This run uses the IHP SG13G2 PDK with a modified .lib file. The gates' delay, capacitance and power values were changed, so the results differ from those of the original IHP SG13G2. The other PDK files (.lef, .gds, wire RC) are unchanged.

## config.mk

```make
export PLATFORM = ihp-sg13g2
export DESIGN_NAME = des_cbc_ctrl
export DESIGN_NICKNAME = d
export VERILOG_FILES = /design/src/rtl/des_pkg.sv /design/src/rtl/des_cbc_ctrl.sv
export SDC_FILE = /design/constraint.sdc
export NUM_CORES = 1
export LEC_CHECK = 0
export CAP_MARGIN = 0
export CORE_MARGIN = 20
export CORE_UTILIZATION = 35
export CTS_BUF_LIST = sg13g2_buf_4
export DETAILED_ROUTE_END_ITERATION = 10
export DONT_BUFFER_PORTS = 1
export LIB_FILES = /design/modified/sg13g2_stdcell_typ_1p20V_25C.lib
export MAX_ROUTING_LAYER = Metal4
export PLACE_DENSITY = 0.6
export SKIP_LAST_GASP = 1
export SLEW_MARGIN = 30
export SYNTH_ARGS = -nofsm -noshare
export SYNTH_HDL_FRONTEND = slang
export SYNTH_SLANG_ARGS = --single-unit
```

## constraint.sdc

```tcl
create_clock -name clk -period 29.9 [get_ports clk]
set_clock_uncertainty 0.1 [all_clocks]
set_input_delay 5.98 -clock clk [delete_from_list [all_inputs] [get_ports clk]]
set_output_delay 5.98 -clock clk [all_outputs]
set_load 0.02 [all_outputs]
```

## src/rtl/des_pkg.sv

```systemverilog
// Shared types and constants for the DES block-chaining front end.
package des_pkg;

    localparam int unsigned DES_BLK_W = 64;
    localparam int unsigned DES_KEY_W = 64;

    typedef enum logic [1:0] {
        S_IDLE   = 2'd0,
        S_LAUNCH = 2'd1,
        S_WAIT   = 2'd2,
        S_OUT    = 2'd3
    } state_e;

    // Plain constant views of the state encoding for legacy-style FSM code
    localparam logic [1:0] ST_IDLE   = S_IDLE;
    localparam logic [1:0] ST_LAUNCH = S_LAUNCH;
    localparam logic [1:0] ST_WAIT   = S_WAIT;
    localparam logic [1:0] ST_OUT    = S_OUT;

    localparam logic MODE_ENC  = 1'b0;
    localparam logic MODE_DEC  = 1'b1;
    localparam logic CHAIN_ECB = 1'b0;
    localparam logic CHAIN_CBC = 1'b1;

endpackage

```

## src/rtl/des_cbc_ctrl.sv

```systemverilog
// ECB/CBC chaining front end feeding a DES core, one block in flight at a time.
module des_cbc_ctrl
    import des_pkg::*;
#(
    parameter int unsigned START_HOLD     = 2,
    parameter int unsigned TIMEOUT_CYCLES = 64
) (
    input  logic                 clk,
    input  logic                 rst,
    input  logic                 cfg_cbc,
    input  logic                 cfg_decrypt,
    input  logic [DES_KEY_W-1:0] cfg_key,
    input  logic [DES_BLK_W-1:0] cfg_iv,
    input  logic                 iv_load,
    input  logic                 s_valid,
    output logic                 s_ready,
    input  logic [DES_BLK_W-1:0] s_data,
    input  logic                 s_last,
    output logic                 m_valid,
    input  logic                 m_ready,
    output logic [DES_BLK_W-1:0] m_data,
    output logic                 m_last,
    output logic [DES_BLK_W-1:0] core_din,
    output logic                 core_start,
    output logic                 core_mode,
    output logic [DES_KEY_W-1:0] core_key,
    input  logic [DES_BLK_W-1:0] core_dout,
    input  logic                 core_valid,
    output logic                 busy,
    output logic                 err_timeout
);

    localparam int unsigned HOLD_W = $clog2(START_HOLD + 1);
    localparam int unsigned TMO_W  = $clog2(TIMEOUT_CYCLES + 1);

    logic [1:0]           state;
    logic [1:0]           state_d;
    logic [HOLD_W-1:0]    hold_cnt;
    logic [TMO_W-1:0]     tmo_cnt;
    logic [DES_BLK_W-1:0] chain;
    logic [DES_BLK_W-1:0] chain_in;
    logic [DES_BLK_W-1:0] blk_q;
    logic                 cbc_q;
    logic                 dec_q;
    logic                 last_q;

    logic accept;
    logic iv_take;
    logic hold_done;
    logic core_hit;
    logic timeout;
    logic out_done;

    // Event decode and next-state logic
    always_comb begin
        state_d   = state;
        accept    = s_valid & s_ready;
        iv_take   = iv_load & (state == ST_IDLE);
        hold_done = (state == ST_LAUNCH) && (hold_cnt == HOLD_W'(START_HOLD - 1));
        core_hit  = (state == ST_WAIT) && core_valid;
        timeout   = (state == ST_WAIT) && !core_valid
                    && (tmo_cnt >= TMO_W'(TIMEOUT_CYCLES - 1));
        out_done  = (state == ST_OUT) && m_valid && m_ready;
        // A simultaneous iv_load wins over the old chain value for this block
        chain_in  = iv_take ? cfg_iv : chain;

        case (state)
            ST_IDLE:   if (accept)    state_d = ST_LAUNCH;
            ST_LAUNCH: if (hold_done) state_d = ST_WAIT;
            ST_WAIT: begin
                if (core_hit)     state_d = ST_OUT;
                else if (timeout) state_d = ST_IDLE;
            end
            ST_OUT:    if (out_done)  state_d = ST_IDLE;
            default:   state_d = ST_IDLE;
        endcase
    end

    always_ff @(posedge clk or posedge rst) begin
        if (rst) state <= ST_IDLE;
        else     state <= state_d;
    end

    // Datapath, core interface and output stream registers
    always_ff @(posedge clk or posedge rst) begin
        if (rst) begin
            s_ready     <= 1'b0;
            busy        <= 1'b0;
            m_valid     <= 1'b0;
            m_data      <= '0;
            m_last      <= 1'b0;
            core_din    <= '0;
            core_start  <= 1'b0;
            core_mode   <= 1'b0;
            core_key    <= '0;
            err_timeout <= 1'b0;
            chain       <= '0;
            blk_q       <= '0;
            cbc_q       <= 1'b0;
            dec_q       <= 1'b0;
            last_q      <= 1'b0;
            hold_cnt    <= '0;
            tmo_cnt     <= '0;
        end else begin
            s_ready <= (state_d == ST_IDLE);
            busy    <= (state_d != ST_IDLE);

            if (iv_take) begin
                chain       <= cfg_iv;
                err_timeout <= 1'b0;
            end

            if (accept) begin
                cbc_q      <= cfg_cbc;
                dec_q      <= cfg_decrypt;
                last_q     <= s_last;
                blk_q      <= s_data;
                core_key   <= cfg_key;
                core_mode  <= cfg_decrypt;
                core_din   <= (cfg_cbc == CHAIN_CBC && cfg_decrypt == MODE_ENC)
                              ? (s_data ^ chain_in) : s_data;
                core_start <= 1'b1;
                hold_cnt   <= '0;
                tmo_cnt    <= '0;
            end

            if (state == ST_LAUNCH) begin
                hold_cnt <= hold_cnt + HOLD_W'(1);
                if (hold_done) core_start <= 1'b0;
            end

            // Timeout counter runs from the core_start rise and saturates
            if ((state == ST_LAUNCH || state == ST_WAIT)
                && tmo_cnt != TMO_W'(TIMEOUT_CYCLES)) begin
                tmo_cnt <= tmo_cnt + TMO_W'(1);
            end

            if (core_hit) begin
                m_valid <= 1'b1;
                m_last  <= last_q;
                if (cbc_q == CHAIN_CBC && dec_q == MODE_DEC) begin
                    m_data <= core_dout ^ chain;
                    chain  <= blk_q;
                end else begin
                    m_data <= core_dout;
                    if (cbc_q == CHAIN_CBC) chain <= core_dout;
                end
            end

            if (timeout) begin
                err_timeout <= 1'b1;
                chain       <= cfg_iv;
            end

            if (out_done) begin
                m_valid <= 1'b0;
                if (last_q && cbc_q == CHAIN_CBC) chain <= cfg_iv;
            end
        end
    end

endmodule

```

## ihp-sg13g2_excerpts/config.mk

```make
# Some lines of ihp-sg13g2/config.mk
# The design's config.mk overrides what is set with ?=.
export DONT_USE_CELLS += \
sg13g2_lgcp_1 \
sg13g2_sighold \
sg13g2_slgcp_1 \
sg13g2_dfrbp_2
export IO_PLACER_V ?= Metal2
export IO_PLACER_H ?= Metal3
export CORE_MARGIN ?= 17.5
export PLACE_DENSITY ?= 0.65
export MIN_ROUTING_LAYER    ?= Metal2
export MAX_ROUTING_LAYER    ?= Metal5
```

## ihp-sg13g2_excerpts/tech.lef

```lef
# Some lines of ihp-sg13g2/lef/sg13g2_tech.lef
LAYER Metal1
  TYPE ROUTING ;
  DIRECTION HORIZONTAL ;
  PITCH 0.42 ;
  WIDTH 0.16 ;
END Metal1
LAYER Metal2
  TYPE ROUTING ;
  DIRECTION VERTICAL ;
  PITCH 0.48 ;
  WIDTH 0.20 ;
END Metal2
LAYER Metal3
  TYPE ROUTING ;
  DIRECTION HORIZONTAL ;
  PITCH 0.42 ;
  WIDTH 0.20 ;
END Metal3
LAYER Metal4
  TYPE ROUTING ;
  DIRECTION VERTICAL ;
  PITCH 0.48 ;
  WIDTH 0.20 ;
END Metal4
LAYER Metal5
  TYPE ROUTING ;
  DIRECTION HORIZONTAL ;
  PITCH 0.42 ;
  WIDTH 0.20 ;
END Metal5
# Some lines of ihp-sg13g2/lef/sg13g2_stdcell.lef
SITE CoreSite
  CLASS CORE ;
  SIZE 0.48 BY 3.78 ;
END CoreSite
```

## ihp-sg13g2_excerpts/setRC.tcl

```tcl
# Some lines of ihp-sg13g2/setRC.tcl
# kohm/um and pF/um, for estimates until the routed wires are extracted.
set_layer_rc -layer Metal2 -resistance 2.53519E-03 -capacitance 1.69121E-04
set_layer_rc -layer Metal3 -resistance 1.54329E-03 -capacitance 1.82832E-04
set_layer_rc -layer Metal4 -resistance 6.31424E-04 -capacitance 1.66454E-04
set_layer_rc -layer Metal5 -resistance 6.84051E-04 -capacitance 8.57431E-05
set_wire_rc -signal -resistance 2.07259E-03 -capacitance 1.73072E-04
set_wire_rc -clock -resistance 2.48603E-03 -capacitance 1.44812E-04
```

## ihp-sg13g2_excerpts/modified/cells.lib

```liberty
/* modified .lib: these are not the original PDK's values */
/* An excerpt, not the whole library; the values are the modified ones that the flow read. It holds,
   for a selection of cell families, the type with the most instances after synthesis (run 1). It
   also covers part of the worst setup path after synthesis (run 1). Some of that path's arcs have
   their delay table, with only the index points near the path's slews and loads. Where several
   tables fit an arc's edges, the slowest sets its delay; tables that set no delay on this path are
   left out. Further tables are examples, with their first few index points only. Other cells,
   attributes and tables are omitted. */
/* /design/modified/sg13g2_stdcell_typ_1p20V_25C.lib (modified) */
library (sg13g2_stdcell_typ_1p20V_25C) {
  delay_model : table_lookup;
  capacitive_load_unit (1,pf);
  leakage_power_unit : "1pW";
  time_unit : "1ns";
  voltage_unit : "1V";
  input_threshold_pct_fall : 50;
  input_threshold_pct_rise : 50;
  nom_voltage : 1.2;
  output_threshold_pct_fall : 50;
  output_threshold_pct_rise : 50;
  slew_lower_threshold_pct_fall : 20;
  slew_lower_threshold_pct_rise : 20;
  slew_upper_threshold_pct_fall : 80;
  slew_upper_threshold_pct_rise : 80;
  power_lut_template (POWER_7x7ds1) {
    variable_1 : input_transition_time;
    variable_2 : total_output_net_capacitance;
  }
  lu_table_template (TIMING_DELAY_7x7ds1) {
    variable_1 : input_net_transition;
    variable_2 : total_output_net_capacitance;
  }
  power_lut_template (passive_POWER_7x1ds1) {
    variable_1 : input_transition_time;
  }
  cell (sg13g2_a21oi_1) {
    area : 9.072;
    cell_leakage_power : 146.531;
    pin (Y) {
      direction : "output";
      function : "!((A1*A2)+B1)";
      max_capacitance : 0.3;
      timing () {
        related_pin : "A1";
        timing_sense : negative_unate;
        timing_type : combinational;
        cell_rise (TIMING_DELAY_7x7ds1) {
          index_1 ("0.0186, 0.0966");
          index_2 ("0.001, 0.0234, 0.039");
          values ( \
            "0.0567613, 0.216231, 0.325171", \
            "0.0879038, 0.255506, 0.364959" \
          );
        }
      }
    }
    pin (A1) {
      direction : "input";
      capacitance : 0.00277281;
      rise_capacitance : 0.00274705;
      fall_capacitance : 0.00279857;
    }
    pin (A2) {
      direction : "input";
      capacitance : 0.00280553;
      rise_capacitance : 0.00284815;
      fall_capacitance : 0.00276291;
    }
    pin (B1) {
      direction : "input";
      capacitance : 0.00264803;
      rise_capacitance : 0.0027129;
      fall_capacitance : 0.00258317;
    }
  }
  cell (sg13g2_and3_1) {
    area : 12.7008;
    cell_leakage_power : 130.529;
    pin (X) {
      direction : "output";
      function : "(A*B*C)";
      max_capacitance : 0.3;
      timing () {
        related_pin : "A";
        timing_sense : positive_unate;
        timing_type : combinational;
        cell_rise (TIMING_DELAY_7x7ds1) {
          index_1 ("0.0186, 0.0966, 0.174");
          index_2 ("0.001, 0.0234, 0.039");
          values ( \
            "0.0943954, 0.173783, 0.219945", \
            "0.127785, 0.207709, 0.254172", \
            "0.152091, 0.233627, 0.280114" \
          );
        }
      }
    }
    pin (A) {
      direction : "input";
      capacitance : 0.00240893;
      rise_capacitance : 0.00240217;
      fall_capacitance : 0.00241569;
    }
    pin (B) {
      direction : "input";
      capacitance : 0.00238869;
      rise_capacitance : 0.0024287;
      fall_capacitance : 0.00234868;
    }
    pin (C) {
      direction : "input";
      capacitance : 0.00239636;
      rise_capacitance : 0.00244778;
      fall_capacitance : 0.00234493;
    }
  }
  cell (sg13g2_buf_1) {
    area : 7.2576;
    cell_leakage_power : 131.277;
    pin (X) {
      direction : "output";
      function : "A";
      max_capacitance : 0.3;
    }
    pin (A) {
      direction : "input";
      capacitance : 0.00255763;
      rise_capacitance : 0.00259078;
      fall_capacitance : 0.00252448;
    }
  }
  cell (sg13g2_buf_2) {
    area : 9.072;
    pin (X) {
      direction : "output";
      function : "A";
      max_capacitance : 0.6;
      timing () {
        related_pin : "A";
        timing_sense : positive_unate;
        timing_type : combinational;
        cell_rise (TIMING_DELAY_7x7ds1) {
          index_1 ("0.0186, 0.0966, 0.174");
          index_2 ("0.001, 0.0468, 0.078");
          values ( \
            "0.0639179, 0.14387, 0.193762", \
            "0.1066, 0.187784, 0.237622", \
            "0.134216, 0.217089, 0.267003" \
          );
        }
      }
    }
    pin (A) {
      direction : "input";
      capacitance : 0.00295976;
      rise_capacitance : 0.00300919;
      fall_capacitance : 0.00291034;
    }
  }
  cell (sg13g2_dfrbpq_1) {
    area : 48.9888;
    cell_leakage_power : 398.202;
    pin (Q) {
      direction : "output";
      function : "IQ";
      max_capacitance : 0.3;
      timing () {
        related_pin : "CLK";
        timing_sense : non_unate;
        timing_type : rising_edge;
        cell_rise (TIMING_DELAY_7x7ds1) {
          index_1 ("0.0186, 0.0966");
          index_2 ("0.001, 0.0234, 0.039");
          values ( \
            "0.181322, 0.257005, 0.307252", \
            "0.224904, 0.301254, 0.351635" \
          );
        }
      }
    }
    pin (CLK) {
      direction : "input";
      capacitance : 0.00326822;
      rise_capacitance : 0.00350383;
      fall_capacitance : 0.00299334;
      internal_power () {
        rise_power (passive_POWER_7x1ds1) {
          index_1 ("0.0186, 0.0966");
          values ( \
            "0.0109363, 0.0105539" \
          );
        }
      }
    }
    pin (D) {
      direction : "input";
      capacitance : 0.00167515;
      rise_capacitance : 0.00166325;
      fall_capacitance : 0.00168707;
    }
    pin (RESET_B) {
      direction : "input";
      capacitance : 0.00600226;
      rise_capacitance : 0.00601398;
      fall_capacitance : 0.00599249;
    }
    ff (IQ,IQN) {
      clear : "RESET_B'";
      clocked_on : "CLK";
      next_state : "D";
    }
  }
  cell (sg13g2_inv_1) {
    area : 5.4432;
    cell_leakage_power : 48.5125;
    pin (Y) {
      direction : "output";
      function : "!(A)";
      max_capacitance : 0.3;
      timing () {
        related_pin : "A";
        timing_sense : negative_unate;
        timing_type : combinational;
        cell_rise (TIMING_DELAY_7x7ds1) {
          index_1 ("0.0186, 0.0966");
          index_2 ("0.001, 0.0234");
          values ( \
            "0.024472, 0.101027", \
            "0.0474017, 0.151581" \
          );
        }
      }
    }
    pin (A) {
      direction : "input";
      capacitance : 0.00278143;
      rise_capacitance : 0.00283162;
      fall_capacitance : 0.00273124;
    }
  }
  cell (sg13g2_mux2_1) {
    area : 18.144;
    cell_leakage_power : 199.535;
    pin (X) {
      direction : "output";
      function : "(!S*A0)+(S*A1)";
      max_capacitance : 0.3;
      timing () {
        related_pin : "A1";
        timing_sense : positive_unate;
        timing_type : combinational;
        cell_fall (TIMING_DELAY_7x7ds1) {
          index_1 ("0.0186, 0.0966, 0.174");
          index_2 ("0.001, 0.0234");
          values ( \
            "0.109603, 0.194098", \
            "0.145403, 0.231014", \
            "0.17255, 0.260562" \
          );
        }
      }
      internal_power () {
        related_pin : "S";
        rise_power (POWER_7x7ds1) {
          index_1 ("0.0186, 0.0966, 0.174");
          index_2 ("0.001, 0.0234, 0.039");
          values ( \
            "0.00816909, 0.00851163, 0.00853638", \
            "0.00808689, 0.00841206, 0.00846462", \
            "0.00805881, 0.00832026, 0.0083757" \
          );
        }
      }
    }
    pin (A0) {
      direction : "input";
      capacitance : 0.0025303;
      rise_capacitance : 0.00256894;
      fall_capacitance : 0.00249165;
    }
    pin (A1) {
      direction : "input";
      capacitance : 0.002625;
      rise_capacitance : 0.00266348;
      fall_capacitance : 0.00258651;
    }
    pin (S) {
      direction : "input";
      capacitance : 0.00459578;
      rise_capacitance : 0.0046379;
      fall_capacitance : 0.00455367;
    }
  }
  cell (sg13g2_nand2_1) {
    area : 7.2576;
    cell_leakage_power : 64.184;
    pin (Y) {
      direction : "output";
      function : "!(A*B)";
      max_capacitance : 0.3;
      timing () {
        related_pin : "A";
        timing_sense : negative_unate;
        timing_type : combinational;
        cell_rise (TIMING_DELAY_7x7ds1) {
          index_1 ("0.0186, 0.0966, 0.174");
          index_2 ("0.001, 0.0234");
          values ( \
            "0.0268072, 0.102495", \
            "0.0515726, 0.152825", \
            "0.0639316, 0.192703" \
          );
        }
      }
    }
    pin (A) {
      direction : "input";
      capacitance : 0.00277049;
      rise_capacitance : 0.00281053;
      fall_capacitance : 0.00273045;
    }
    pin (B) {
      direction : "input";
      capacitance : 0.002859;
      rise_capacitance : 0.00297219;
      fall_capacitance : 0.00274579;
    }
  }
  cell (sg13g2_nor2_1) {
    area : 7.2576;
    cell_leakage_power : 61.3634;
    pin (Y) {
      direction : "output";
      function : "!(A+B)";
      max_capacitance : 0.3;
      timing () {
        related_pin : "A";
        timing_sense : negative_unate;
        timing_type : combinational;
        cell_rise (TIMING_DELAY_7x7ds1) {
          index_1 ("0.0186, 0.0966, 0.174");
          index_2 ("0.001, 0.0234, 0.039");
          values ( \
            "0.0687946, 0.283584, 0.430821", \
            "0.107601, 0.334626, 0.482358", \
            "0.128688, 0.379161, 0.528779" \
          );
        }
      }
    }
    pin (A) {
      direction : "input";
      capacitance : 0.00328393;
      rise_capacitance : 0.00325315;
      fall_capacitance : 0.00331471;
    }
    pin (B) {
      direction : "input";
      capacitance : 0.00315258;
      rise_capacitance : 0.00323219;
      fall_capacitance : 0.00307297;
    }
  }
  cell (sg13g2_o21ai_1) {
    area : 9.072;
    cell_leakage_power : 176.03;
    pin (Y) {
      direction : "output";
      function : "!((A1+A2)*B1)";
      max_capacitance : 0.3;
      timing () {
        related_pin : "A1";
        timing_sense : negative_unate;
        timing_type : combinational;
        cell_fall (TIMING_DELAY_7x7ds1) {
          index_1 ("0.0186, 0.0966");
          index_2 ("0.001, 0.0234");
          values ( \
            "0.0755386, 0.230456", \
            "0.119336, 0.287785" \
          );
        }
      }
      internal_power () {
        related_pin : "B1";
        rise_power (POWER_7x7ds1) {
          index_1 ("0.0186, 0.0966");
          index_2 ("0.001, 0.0234, 0.039");
          values ( \
            "0.00215767, 0.00281199, 0.00280227", \
            "0.00196227, 0.00251127, 0.00256092" \
          );
        }
      }
    }
    pin (A1) {
      direction : "input";
      capacitance : 0.00333783;
      rise_capacitance : 0.00342954;
      fall_capacitance : 0.00324613;
    }
    pin (A2) {
      direction : "input";
      capacitance : 0.00330719;
      rise_capacitance : 0.00349226;
      fall_capacitance : 0.00312212;
    }
    pin (B1) {
      direction : "input";
      capacitance : 0.00317753;
      rise_capacitance : 0.00326662;
      fall_capacitance : 0.00308844;
    }
  }
  cell (sg13g2_or2_1) {
    area : 9.072;
    cell_leakage_power : 80.4265;
    pin (X) {
      direction : "output";
      function : "(A+B)";
      max_capacitance : 0.3;
      timing () {
        related_pin : "A";
        timing_sense : positive_unate;
        timing_type : combinational;
        cell_rise (TIMING_DELAY_7x7ds1) {
          index_1 ("0.0186, 0.0966, 0.174");
          index_2 ("0.001, 0.0234, 0.039");
          values ( \
            "0.0665127, 0.144362, 0.195613", \
            "0.110366, 0.188833, 0.240147", \
            "0.138646, 0.21814, 0.269405" \
          );
        }
      }
    }
    pin (A) {
      direction : "input";
      capacitance : 0.00288844;
      rise_capacitance : 0.00287738;
      fall_capacitance : 0.00289948;
    }
    pin (B) {
      direction : "input";
      capacitance : 0.00268763;
      rise_capacitance : 0.00274828;
      fall_capacitance : 0.00262697;
    }
  }
  cell (sg13g2_xnor2_1) {
    area : 14.5152;
    pin (Y) {
      direction : "output";
      function : "!(A^B)";
      max_capacitance : 0.3;
      timing () {
        related_pin : "B";
        timing_sense : positive_unate;
        timing_type : combinational;
        when : "A";
        cell_fall (TIMING_DELAY_7x7ds1) {
          index_1 ("0.0186, 0.0966, 0.174");
          index_2 ("0.001, 0.0234, 0.039");
          values ( \
            "0.125175, 0.283951, 0.394653", \
            "0.180887, 0.343861, 0.454946", \
            "0.217062, 0.382048, 0.493095" \
          );
        }
      }
    }
    pin (A) {
      direction : "input";
      capacitance : 0.00511583;
      rise_capacitance : 0.00514603;
      fall_capacitance : 0.00508563;
    }
    pin (B) {
      direction : "input";
      capacitance : 0.00463036;
      rise_capacitance : 0.00464975;
      fall_capacitance : 0.00461098;
    }
  }
  cell (sg13g2_xor2_1) {
    area : 14.5152;
    cell_leakage_power : 168.183;
    pin (X) {
      direction : "output";
      function : "(A^B)";
      max_capacitance : 0.3;
    }
    pin (A) {
      direction : "input";
      capacitance : 0.0052282;
      rise_capacitance : 0.00529042;
      fall_capacitance : 0.00516596;
    }
    pin (B) {
      direction : "input";
      capacitance : 0.00467341;
      rise_capacitance : 0.00474726;
      fall_capacitance : 0.00459955;
    }
  }
}
```

Results with the modified .lib:
---- Cells and area after synthesis (run 1), for the excerpt's cell types ----
instances and area
  library cell      count  area (um^2)
  dfrbpq_1          340    16656.2
  mux2_1            313    5679.1
  o21ai_1           146    1324.5
  nand2_1           141    1023.3
  nor2_1            119    863.7
  a21oi_1           87     789.3
  inv_1             74     402.8
  xor2_1            68     987.0
  and3_1            64     812.9
  xnor2_1           63     914.5
  buf_1             45     326.6
  buf_2             22     199.6
  or2_1             3      27.2
  other types (17)  142    2404.1
  total             1627   32410.6

---- Cell delays on the worst setup path before layout (run 1) ----
Ideal clock, no wire load.
start of the path
  kind .................................... input-to-reg
  arrival at the input port ............... 5.9800 ns
arcs
  library cell  pins   edge in and out  input slew (ns)  output load (pF)  arc delay (ns)  output arrival (ns)
  buf_2         A->X   rise->rise       0.0000           0.0159            0.0796          6.0596
  buf_2         A->X   rise->rise       0.0492           0.0697            0.1977          6.2572
  buf_2         A->X   rise->rise       0.1714           0.0240            0.1749          6.4322
  and3_1        A->X   rise->rise       0.0733           0.0067            0.1380          6.5702
  o21ai_1       A1->Y  rise->fall       0.0494           0.0046            0.1186          6.6888
  xnor2_1       B->Y   fall->fall       0.0836           0.0026            0.1831          6.8719
  mux2_1        A1->X  fall->fall       0.0725           0.0017            0.1369          7.0088
at the end point
  arrival time ............................ 7.0088 ns
  data required time ...................... 29.6562 ns
  setup slack ............................. 22.6474 ns

Results with the modified .lib:
==> results of run 1 <==
-- metal layers --
metal | global-route usage [%] | part of all wire [%] | vias to the layer above
Metal1 | - | - | 6130
Metal5 | - | 0 | -
Metal3 | 14.1 | 48 | 154
Metal4 | 0 | 1.9 | 0
Metal2 | 18.7 | 50 | 5761
-- through the flow --
stage / cells / total power [uW]
finish: 1807 / 1800
global route: 1807 / 1890
CTS: 1807 / 1810
detailed placement: 1695 / 1530
global placement: 1695 / 1520
floorplan: 1627 / 1480
-- report_power, final --
part	switching, uW	total (uW)	internal, uW
Sequential	174	1080	906
Clock	128	286	156
Combinational	196	430	234
Total	498	1800	1300
-- worst max path at each step --
stage	start	to	slack (ns)	cells past startpoint
final	rst	blk_q[37]	21.42	10
after global routing	rst	blk_q[37]	21.27	10
after CTS	rst	blk_q[36]	21.41	10
after detailed placement	rst	blk_q[36]	20.75	10
after global placement	rst	chain[33]	20.78	10
after floorplan	rst	blk_q[0]	15.35	1
-- cell type report --
cell class                 count  area [sq um]
fill                        5644         57300
clock buffer                  81          1180
clock inverter                31           216
sequential                   340         16700
timing repair buffer         190          1380
multi-input combinational   1091         13600
inverter                      74           403
-- cells by family after synthesis --
kind of cell	count (synthesis)
AOI/OAI and AO/OA	296
xor gates and xnor gates	131
buffers and inverters	196
DFF	340
muxes	313
and+or+nand+nor	351
-- cells in the final DEF, fill, tap and decap left out, types with 2 or more instances in the layout --
cell and count:
sg13g2_a21o_1 5, sg13g2_a21oi_1 87, sg13g2_a21oi_2 47, sg13g2_a221oi_1 11
sg13g2_and2_1 2, sg13g2_and3_1 64, sg13g2_buf_1 190, sg13g2_buf_4 81
sg13g2_dfrbpq_1 340, sg13g2_inv_1 91, sg13g2_inv_2 10, sg13g2_inv_4 3
sg13g2_mux2_1 313, sg13g2_nand2_1 141, sg13g2_nand2b_1 2, sg13g2_nand3_1 9
sg13g2_nand3b_1 2, sg13g2_nor2_1 119, sg13g2_nor2_2 2, sg13g2_nor3_1 3
sg13g2_o21ai_1 146, sg13g2_or2_1 3, sg13g2_xnor2_1 63, sg13g2_xor2_1 68
-- worst register-to-register path, stage delays in order, from the launching register on --
cell and delay [ns]:
sg13g2_dfrbpq_1 0.34, sg13g2_buf_1 0.41, sg13g2_inv_1 0.36, sg13g2_buf_1 0.31, sg13g2_nor2_2 0.35, sg13g2_buf_1 0.33
sg13g2_buf_1 0.24, sg13g2_buf_1 0.27, sg13g2_nand2_1 0.14, sg13g2_xor2_1 0.21, sg13g2_o21ai_1 0.17
-- sequential cells by signal, indices dropped and copies added, names as in the netlist --
name         count
err_timeout      1
cbc_q            1
m_last           1
s_ready          1
core_din        64
last_q           1
dec_q            1
core_start       1
hold_cnt         2
m_valid          1
blk_q           64
core_key        64
tmo_cnt          7
chain           64
busy             1
m_data          64
state            2
==> impl_summary.md, run 1 <==
Critical path
STA puts the critical path data arrival time at 8.75 ns. The largest individual stage delay along the critical path comes from the cell sg13g2_buf_1. The critical path goes through inv_1 > buf_1 > buf_1 > buf_1 > buf_1 > buf_1 > buf_1 > buf_1 > buf_1 > buf_1. The startpoint identified for the worst register-to-register timing path is dec_q. The gate family responsible for the most delay along the worst path is buffers and inverters.

The number of cells on the worst reg-to-reg path is 10. The critical setup path kind is in -> async. The number of buffer and inverter instances along the worst setup path is 10. The startpoint class of the critical path is an input pin. STA classifies the critical path endpoint as an asynchronous set/reset pin. On the worst path, the slowest cell contributes a delay of ~0.33 ns. For the worst setup path, the data required time is 30.17 ns.

The largest driver fanout on the critical path is 8. The library cell appearing most often on the critical path is sg13g2_buf_1. The endpoint of the worst register-to-register path is m_data[18]. In this run the register-to-register setup slack is 26.49 ns.

Clock tree
TritonCTS built the clock tree. Clock tree synthesis selected as its root buffer the cell sg13g2_buf_4. The clock sink count is 340. Clock-pin slew was measured on the worst setup and hold paths at 0.05 ns. At the later pin of the worst-skew pair, clock insertion delay measures 0.61 ns. Buffers inserted to repair hold after CTS numbered 0.

The H-tree level count is 4. Post-CTS repair changed the size of 0 cells. Once the clock tree was built, the setup fixing pass inserted 0 buffers.

The number of buffers inserted during clock tree synthesis is 78. The maximum number of buffers from clock root to sink is 3.

Logic synthesis
After synthesis, the largest family of logic cells by area is multiplexers. The synthesized netlist devotes 9.15% of its cell area to simple gates. The number of different library cells in the post-synthesis netlist is 30.

The cell area after synthesis is 32400 sq um. The multiplexer area fraction after synthesis is 17.5%. The largest area contributor in the netlist is sg13g2_dfrbpq_1. The synthesized netlist devotes under 10% of its cell area to compound gates. The number of nets handed over by synthesis was 1892. For this run, the leading register cell type out of synthesis is sg13g2_dfrbpq_1. By instance count, the leading cell after synthesis is sg13g2_dfrbpq_1. For this run, the number of Yosys warnings is 1. The cell count after synthesis came out at 1627. By count the netlist is led by sg13g2_dfrbpq_1 (340), sg13g2_mux2_1 (313), sg13g2_o21ai_1 (146).

The mean post-synth cell area is 19.9 sq um. Summing the areas of all xor and xnor instances in the mapped netlist gives roughly 5.9% of the synthesized area. After synthesis, the cell types taking the most area are sg13g2_dfrbpq_1 (51%), sg13g2_mux2_1 (18%), sg13g2_o21ai_1 (4.1%). The area share of the largest cell type after synthesis is approximately 50%.

For this run, the register share of the synthesized area comes to roughly half. The count of state elements after synthesis is between 300 and 400.

Die
The floorplan step set the die height to 344 um. The die outline area is about 120000 sq um. The design received a total of 0 well taps at floorplan. The horizontal extent of the die is around 340 um. The placement row count is 79. For this configuration, the core starts out at a cell density of 35.7%.

The core footprint is 90700 sq um. During I/O placement, the number of pins put on the boundary was approximately 460.

Drt
The first TritonRoute pass finished after 4 iterations. In the detailed route, the total length drawn on Metal4 is 1.44 mm. The remaining routing DRC violations is 0.

Using the TritonRoute via totals, the vias-per-cell ratio works out to 6.67. The DRC violation total after the first TritonRoute iteration is 466. The total detailed-routing wirelength is 74.2 mm.

After detailed routing, the average wire length per cell comes to 41.0 um. The via count of the routed design is 12000. The detail route stage leaves a number of antenna-violating nets equal to 0. In the final routing, the length of wire on Metal2 measures around 37 mm. The Metal3 layer wire length in the routed design is 35.7 mm.

STA
Setup repair after global routing left no endpoint under its margin. Setup violations remaining at the end of the flow were counted as 0. The relative slew slack is 73.5%. For this run, the top clock speed supported by timing is ~120 MHz. The max-fanout violation count is 1. The time the worst path needs with I/O delays and setup is 8.48 ns. For the pin with the worst max-slew slack, the measured transition is ~0.67 ns. The final setup slack of the worst path is around 21 ns. Adding up every negative setup slack in the final design gives 0 ns. Across all hold checks on the routed design, the worst slack comes to 0.272 ns. The count of endpoints failing hold in the final timing report is 0. The final count of pins violating max slew is 0. The worst path uses 28.4% of the clock period.

Final layout
The post-route standard cell area excluding fillers is 33400 sq um. The net count of the finished layout is roughly 2000. From synthesis to final layout, the design area changed by 3.04%. The layout cell share with drive strength beyond 1 is around 8%. The repair_antennas step left the layout with diodes totalling 0. The final core utilization is 36.8%.

Global route
The total congestion overflow after global routing is 0. The global-route usage over all layers is ~11%. The wire length of the first global-routing pass is roughly 110 mm. Entering global routing, the biggest net connects 130 pins. The initial antenna violation count was 1. The number of global-route vias before repair is between 10000 and 15000.

Placed design
At the placement stage, the worst setup path has a slack of 20.75 ns. The half-perimeter wire length after placement is 60.3 mm. The port buffer count is 0. The cell area after placement is 32000 sq um.

The placer's final routability congestion estimate is 0.753.

Run
Across the run, the number of max-cap violations was 0.

Power
The leakage power total is a little under 3 uW. The worst-case IR drop observed on VDD is between 300 and 400 uV. The power per standard cell area is 53.8 nW/um^2.

Worst hold path
The path with the worst hold slack has its endpoint at hold_cnt[1]. The startpoint identified for the worst hold timing path is hold_cnt[1]. Along the worst hold path, the cell count comes to 1.

The classification of the worst-slack hold path is reg -> reg.

Run status
The checks that failed: fanout limit. The flow ran to the end, but the final reports show violations.
No activity file was read; power rests on OpenSTA's default activity.
==> run 2, diff against run 1 <==
ABC_AREA = 1   (was not set)
clock period = 8.7 ns   (was 29.9 ns; I/O delays follow)
Results with the modified .lib:
==> impl_summary.md, run 2 <==
Run status
The flow ran to the end, but the final reports show violations. The final reports fail on fanout limit.

Drt
The Metal3 layer wire length in the routed design is 41.3 mm. Summed over all layers, the routed wires come to a little under 90 mm. The via count of the routed design is 14400. After detailed routing, the wire length on Metal2 is 42.6 mm. The remaining routing DRC violations is 0.

After the first detailed-routing iteration, the DRC count stood at between 700 and 800. Once detail routing completed, the nets flagged for antenna violations numbered 0. Dividing the detail-routed wire length by the instance count gives 37.4 um. After detailed routing, the number of vias per cell comes to 6.24.

The iteration count of the initial detailed-routing pass is 5. The total Metal4 wirelength after detailed routing is 2.52 mm.

STA
Headroom to the max-slew limit came out at 79.2%. The post-route clock period utilization is 39.9%. Subtracting the final worst setup slack from the clock period gives about 3.5 ns. The peak clock frequency supported by timing is between 200 and 300 MHz.

The final count of pins violating max slew was 0. The actual slew at the worst max-slew pin is 0.521 ns. The max-fanout violation count is 1. Setup violations remaining at the end of the flow were counted as 0. The total negative slack is 0 ns. Setup repair after global routing left no endpoint under its margin. The count of endpoints failing hold in the final timing report is 0.

Logic synthesis
The sequential element share of the synthesized area is 50.0%. The number of nets handed over by synthesis was ~2400. The biggest area contributor in the post-synthesis netlist is sg13g2_dfrbpq_1. Ranked by total cell area, the synthesized netlist is headed by sg13g2_dfrbpq_1 (50%), sg13g2_nand2_1 (12%), sg13g2_mux2_1 (6.4%). The synthesis warning total is 1. Synthesis inferred 340 register bits. Summing every instance area after synthesis gives 33300 sq um. The number of different library cells in the post-synthesis netlist is 26. In the post-synthesis netlist, the cell with the most instances is sg13g2_nand2_1.

In this run the mean area of a mapped cell was 15.8 sq um. Counting every instance in the synthesized netlist gives 2111. The commonest cells after synthesis are sg13g2_nand2_1 (536), sg13g2_dfrbpq_1 (340), sg13g2_inv_1 (195). The area share of the largest cell type after synthesis is 50.0%. Among all flip-flop cells after synthesis, the most frequent one is sg13g2_dfrbpq_1.

Power
The reported net switching power is 489 uW. In this run the static leakage power is just under 3 uW. Of the total power, combinational logic draws 1.9%. The maximum resistive drop on vdd is 1910 uV.

The internal power of the cells totals ~2600 uW. Of the total power, the clock network draws roughly a third. The sequential share of power is 65.9%.

The switching share of power is ~16%. In this run the power density over the cells is between 80 and 90 nW/um^2.

Clock tree
The number of buffers inserted by post-CTS setup repair is 0. The number of hold-repair buffers added at the cts stage is 0. The number of buffers inserted during clock tree synthesis is 80.

The clock sink count is 340. The clock network latency to the later pin of the worst-skew pair is 0.61 ns. The H-tree level count is 4. The cell chosen for the clock root is sg13g2_buf_4. The number of gates resized after CTS is 0. TritonCTS built the clock tree. After clock tree synthesis, the clock-pin slew on the worst setup and hold paths is roughly 0.06 ns.

The clock passes through at most 3 buffers.

Worst hold path
The classification of the worst-slack hold path is reg -> reg. The worst hold path begins at tmo_cnt[2].

Global route
The global-route usage over all layers is 12.6%. Summed over all layers, the global routing overflow is 0. The largest net degree at the start of global routing is 53. The wire length of the first global-routing pass is 124 mm.

The number of global-route vias before repair is 15200. The initial antenna violation count came to 0.

Final layout
Leaving out fill and tap cells, the most frequent cell in the layout is sg13g2_nand2_1. With fillers left out, the area of the finished cells amounts to 34600 sq um. Cells with a size suffix above 1 make up under 10% of the layout. The area growth from synthesis to layout is 3.76%. The number of nets in the layout is 2540.

In the layout the commonest cells are sg13g2_nand2_1 (536), sg13g2_dfrbpq_1 (340), sg13g2_buf_1 (218). The total inserted antenna cells is 0.

Critical path
Tracing the worst setup path back leads to its startpoint at m_ready. Data arrives at the worst endpoint at 3.84 ns. The critical path is of the in -> reg type. STA classifies the critical path startpoint as an input pin. The data required time at the worst endpoint is between 9 and 10 ns. The worst setup path is captured at a register. Of all nets on the critical path, the largest fanout is 8. The worst register-to-register path begins at m_valid.

Die
Pin placement for this block handled 464 I/O pins. For this configuration, the core starts out at a cell density of between 30% and 40%. The number of tap cells added at floorplan is 0. The die outline height is ~350 um. In this run the horizontal extent of the chip is 349 um.

The core footprint is 93200 sq um. In this run the core area contains 80 standard-cell rows. The die covers 122000 sq um.

Run
Across the run, the number of max-cap violations was 0.

Placed design
The placer's final routability congestion estimate is 0.744. Input and output buffers added on the ports amount to 0. The wire-length estimate of the detail-placed layout is 70.3 mm. Once placement finished, the instance area stood at 33200 sq um.
==> run 2: path summary, 6_finish.rpt <==
path                       depth (start not counted)  slack, ns           end
setup / recovery                                   8       5.23     chain[24]
hold / removal                                     2       0.29    tmo_cnt[2]
setup reg to reg                                   8       5.93     chain[24]
hold reg to reg                                    2       0.29    tmo_cnt[2]
max in group asynchronous                          7       5.31     blk_q[47]
min in group asynchronous                          1       1.23  core_din[18]
==> run 2: cells by family after synthesis <==
group	Yosys count	synth area share (%)
and+or+nand+nor	987	25.0
DFF	340	50.0
buffers and inverters	337	8.50
AOI/OAI and AO/OA	266	7.33
muxes	117	6.37
xor gates and xnor gates	64	2.79
==> run 2: layout make-up <==
type,instances,area [sq um]
Fill cell,5917,58600
Sequential cell,340,16700
Multi-Input combinational cell,1434,13800
Timing Repair Buffer,218,1580
Clock buffer,81,1180
Inverter,201,1110
Clock inverter,34,216
==> run 2: metrics by stage <==
step | cells | hold WS, ns | worst slack (ns) | util [%] | total power [uW]
floorplan | 2111 | 0.240 | 2.47 | - | 2120
global placement | 2193 | 0.261 | 4.64 | 35.6 | 2120
detailed placement | 2193 | 0.276 | 4.48 | 35.6 | 2120
CTS | 2308 | 0.294 | 5.14 | 37.1 | 3080
global route | 2308 | 0.323 | 5.07 | 37.1 | 3150
finish | 2308 | 0.293 | 5.23 | 37.1 | 3070
==> run 2: worst max-delay path, stage by stage <==
cell,delay (ns)
sg13g2_nand3_1,0.09
sg13g2_nand3b_1,0.45
sg13g2_nand2_2,0.37
sg13g2_buf_1,0.36
sg13g2_buf_1,0.33
sg13g2_buf_1,0.33
sg13g2_nand2_2,0.11
sg13g2_nand2_2,0.05
==> run 2: layer usage <==
layer,vias to the layer above,part of all wire [%],track usage (%)
Metal5,-,0,-
Metal4,0,2.9,0.243
Metal3,296,48,15.6
Metal1,7340,-,-
Metal2,6762,49,21.2
==> run 2: power by group through the flow <==
stage / Sequential, uW / Clock, uW / Combinational, uW
floorplan: 2080 / 0 / 42.8
global placement: 2060 / 0 / 57.5
detailed placement: 2060 / 0 / 58.1
CTS: 2030 / 995 / 58.3
global route: 2020 / 1070 / 62.9
finish: 2030 / 989 / 57.8
==> run 3, diff against run 2 <==
clock period = 3.5 ns   (was 8.7 ns; I/O delays follow)
Results with the modified .lib:
==> impl_summary.md, run 3 (synthesized netlist as in run 2, its figures left out) <==
Run status
The flow ran to the end, but the final reports show violations. The final reports fail on fanout limit.

Clock tree
Buffers added to address setup during post-CTS repair amount to 0. No sink is reached through more buffers than the 3 on the longest clock path. The clock transition at the registers of the reported paths is 0.06 ns. The cell chosen for the clock root is sg13g2_buf_4.

The later pin in the worst-skew pair is clocked with a latency of 0.64 ns. The clock tree from TritonCTS is built. In this run, post-CTS repair resized a total of 0 instances. In this run the number of H-tree levels came out at 4.

Counting the buffers created by CTS gives 78. The number of hold-repair buffers added at the cts stage is 0. For this design, the sink count on the clock tree is 340.

STA
Setup violations remaining at the end of the flow were counted as 0. The total negative slack is 0 ns. The worst path in the final design needs a cycle of 2.72 ns, including I/O delays and setup. Hold is met by a little under 0.1 ns. The max-fanout violation count came to 1. The post-route clock period utilization is 77.7%. The final count of pins violating max slew is 0. The worst pin sits at a relative slew slack of 77.6%. The actual slew at the worst max-slew pin is 0.561 ns.

The peak clock frequency supported by timing is 368 MHz. The count of endpoints failing hold in the final timing report is 0. Setup repair after global routing left no endpoint under its margin.

Critical path
The longest individual stage delay on the worst path is approximately 0.45 ns. The highest-delay cell along the critical path is sg13g2_dfrbpq_1. STA puts the critical path data arrival time at 3.09 ns.

The startpoint class of the critical path is a register. The data required time at the worst endpoint is 3.87 ns. In this run the worst path has a maximum fanout of 8. The number of buffers and inverters on the critical path is 4. The worst setup path is captured at a register. Among the stages of the critical path, the cell type that occurs most often is sg13g2_buf_1. The gate family responsible for the most delay along the worst path is buffers and inverters. The signal on the critical path passes through nand2_2 > inv_1 > buf_1 > buf_1 > buf_1 > nand2_1 > xnor2_1 > o21ai_1. The critical setup path kind is reg -> reg.

Global route
The first global-routing pass estimated around 120 mm of wire. The initial antenna violation count came to 1. Entering global routing, the biggest net connects 53 pins.

For this run the aggregate overflow at the end of global routing stands at 0. Global routing used 12.8% of the available tracks across all layers. The number of global-route vias before repair was 15100.

Die
Once the floorplan was initialized, standard cells occupied a little over a third of the core. 464 I/O pins were placed. The floorplan step defined a die boundary enclosing 122000 sq um. The horizontal extent of the die is between 300 and 400 um. The flow inserted 0 tap cells.

The floorplan step defined a core boundary enclosing just over 90000 sq um. The die outline height is 349 um. The placement row count is 80.

Placed design
Once detailed placement completed, the half-perimeter wirelength came to between 70 and 80 mm. The port buffer count is 0. The cell area after placement is 33300 sq um. Routability-driven placement finished with a final weighted congestion of between 0.7 and 0.8.

Drt
The average via count per standard cell is 6.25. The detailed router finished its first iteration with 804 violations. The top routing layer in use is Metal4. The via count of the routed design is roughly 15000. In the detailed route, the total length drawn on Metal3 is 43.6 mm.

The pre-antenna-repair detailed-routing pass consisted of 4 iterations. The remaining routing DRC violations is 0. Dividing the detail-routed wire length by the instance count gives 38.2 um. The total detailed-routing wirelength is 92.1 mm.

For this block, wires on Metal2 add up to 45.3 mm. The detail route stage leaves a number of antenna-violating nets equal to 0. The total Metal4 wirelength after detailed routing is 3.10 mm.

Power
Power comes to 7740 uW. In this run the static leakage power is 2.93 uW. IR analysis of the VDD net gives a maximum drop of roughly 7800 uV. The power per standard cell area is between 200 and 250 nW/um^2.

Final layout
The most common cell after layout, fill and taps aside is sg13g2_nand2_1. The top cell types in the final layout, fill and taps aside, are sg13g2_nand2_1 (536), sg13g2_dfrbpq_1 (340), sg13g2_buf_1 (228). After routing the design area is 36100 sq um. The repair_antennas step left the layout with diodes totalling 0. The layout cell share with drive strength beyond 1 is 9.71%. Compared with the post-synthesis result, the final layout area differs by 8.39%.

The final core utilization is between 30% and 40%. The net count of the finished layout is 2642.

Worst hold path
The worst hold path belongs to the class in -> reg.

Run
The tool flagged a number of max-cap violations equal to 0.
-- run 3: cell count changes in the layout (fill, tap and decap cells not counted), sizes merged --
cell	delta
buf	+18
dlygate4sd3	+86
inv	-2
-- run 3: metrics by stage --
step / worst slack [ns] / cells
detailed placement: 0.666 / 2211
global placement: 0.735 / 2211
floorplan: 0.349 / 2111
CTS: 0.706 / 2324
finish: 0.782 / 2410
global route: 0.478 / 2410
-- run 3: routing by layer --
metal	vias up	global-route usage, %
Metal1	7538	-
Metal2	7179	21.4
Metal3	357	15.9
Metal4	0	0.215
Metal5	-	-
-- run 3: where the power goes --
part	switching [uW]	internal, uW	total (uW)
clock	1130	1320	2450
sequential	0	5040	5040
combinational	109	136	245
-- run 3: final timing paths --
| kind | slack, ns | endpoint | start | cells past startpoint |
|---|---|---|---|---|
| max in group asynchronous | 1.99 | core_key[1] | rst | 5 |
| min reg2reg | 0.29 | tmo_cnt[2] | tmo_cnt[2] | 2 |
| max | 0.78 | m_data[6] | dec_q | 8 |
| min | 0.1 | chain[40] | cfg_iv[40] | 2 |
| max reg2reg | 0.78 | m_data[6] | dec_q | 8 |
| min in group asynchronous | 0.33 | core_din[34] | rst | 2 |
-- run 3: worst reg2reg max path, stage delays in order, from the launching register on --
cell and delay [ns]:
sg13g2_dfrbpq_1 0.45, sg13g2_nand2_2 0.28, sg13g2_inv_1 0.42, sg13g2_buf_1 0.30, sg13g2_buf_1 0.23, sg13g2_buf_1 0.26
sg13g2_nand2_1 0.13, sg13g2_xnor2_1 0.21, sg13g2_o21ai_1 0.17
-- run 3: area by class of cell --
type | instances | area (sq um)
Fill cell | 5895 | 57100
Multi-Input combinational cell | 1434 | 13800
Inverter | 201 | 1110
Timing Repair Buffer | 322 | 3140
Sequential cell | 340 | 16700
Clock inverter | 32 | 203
Clock buffer | 81 | 1180
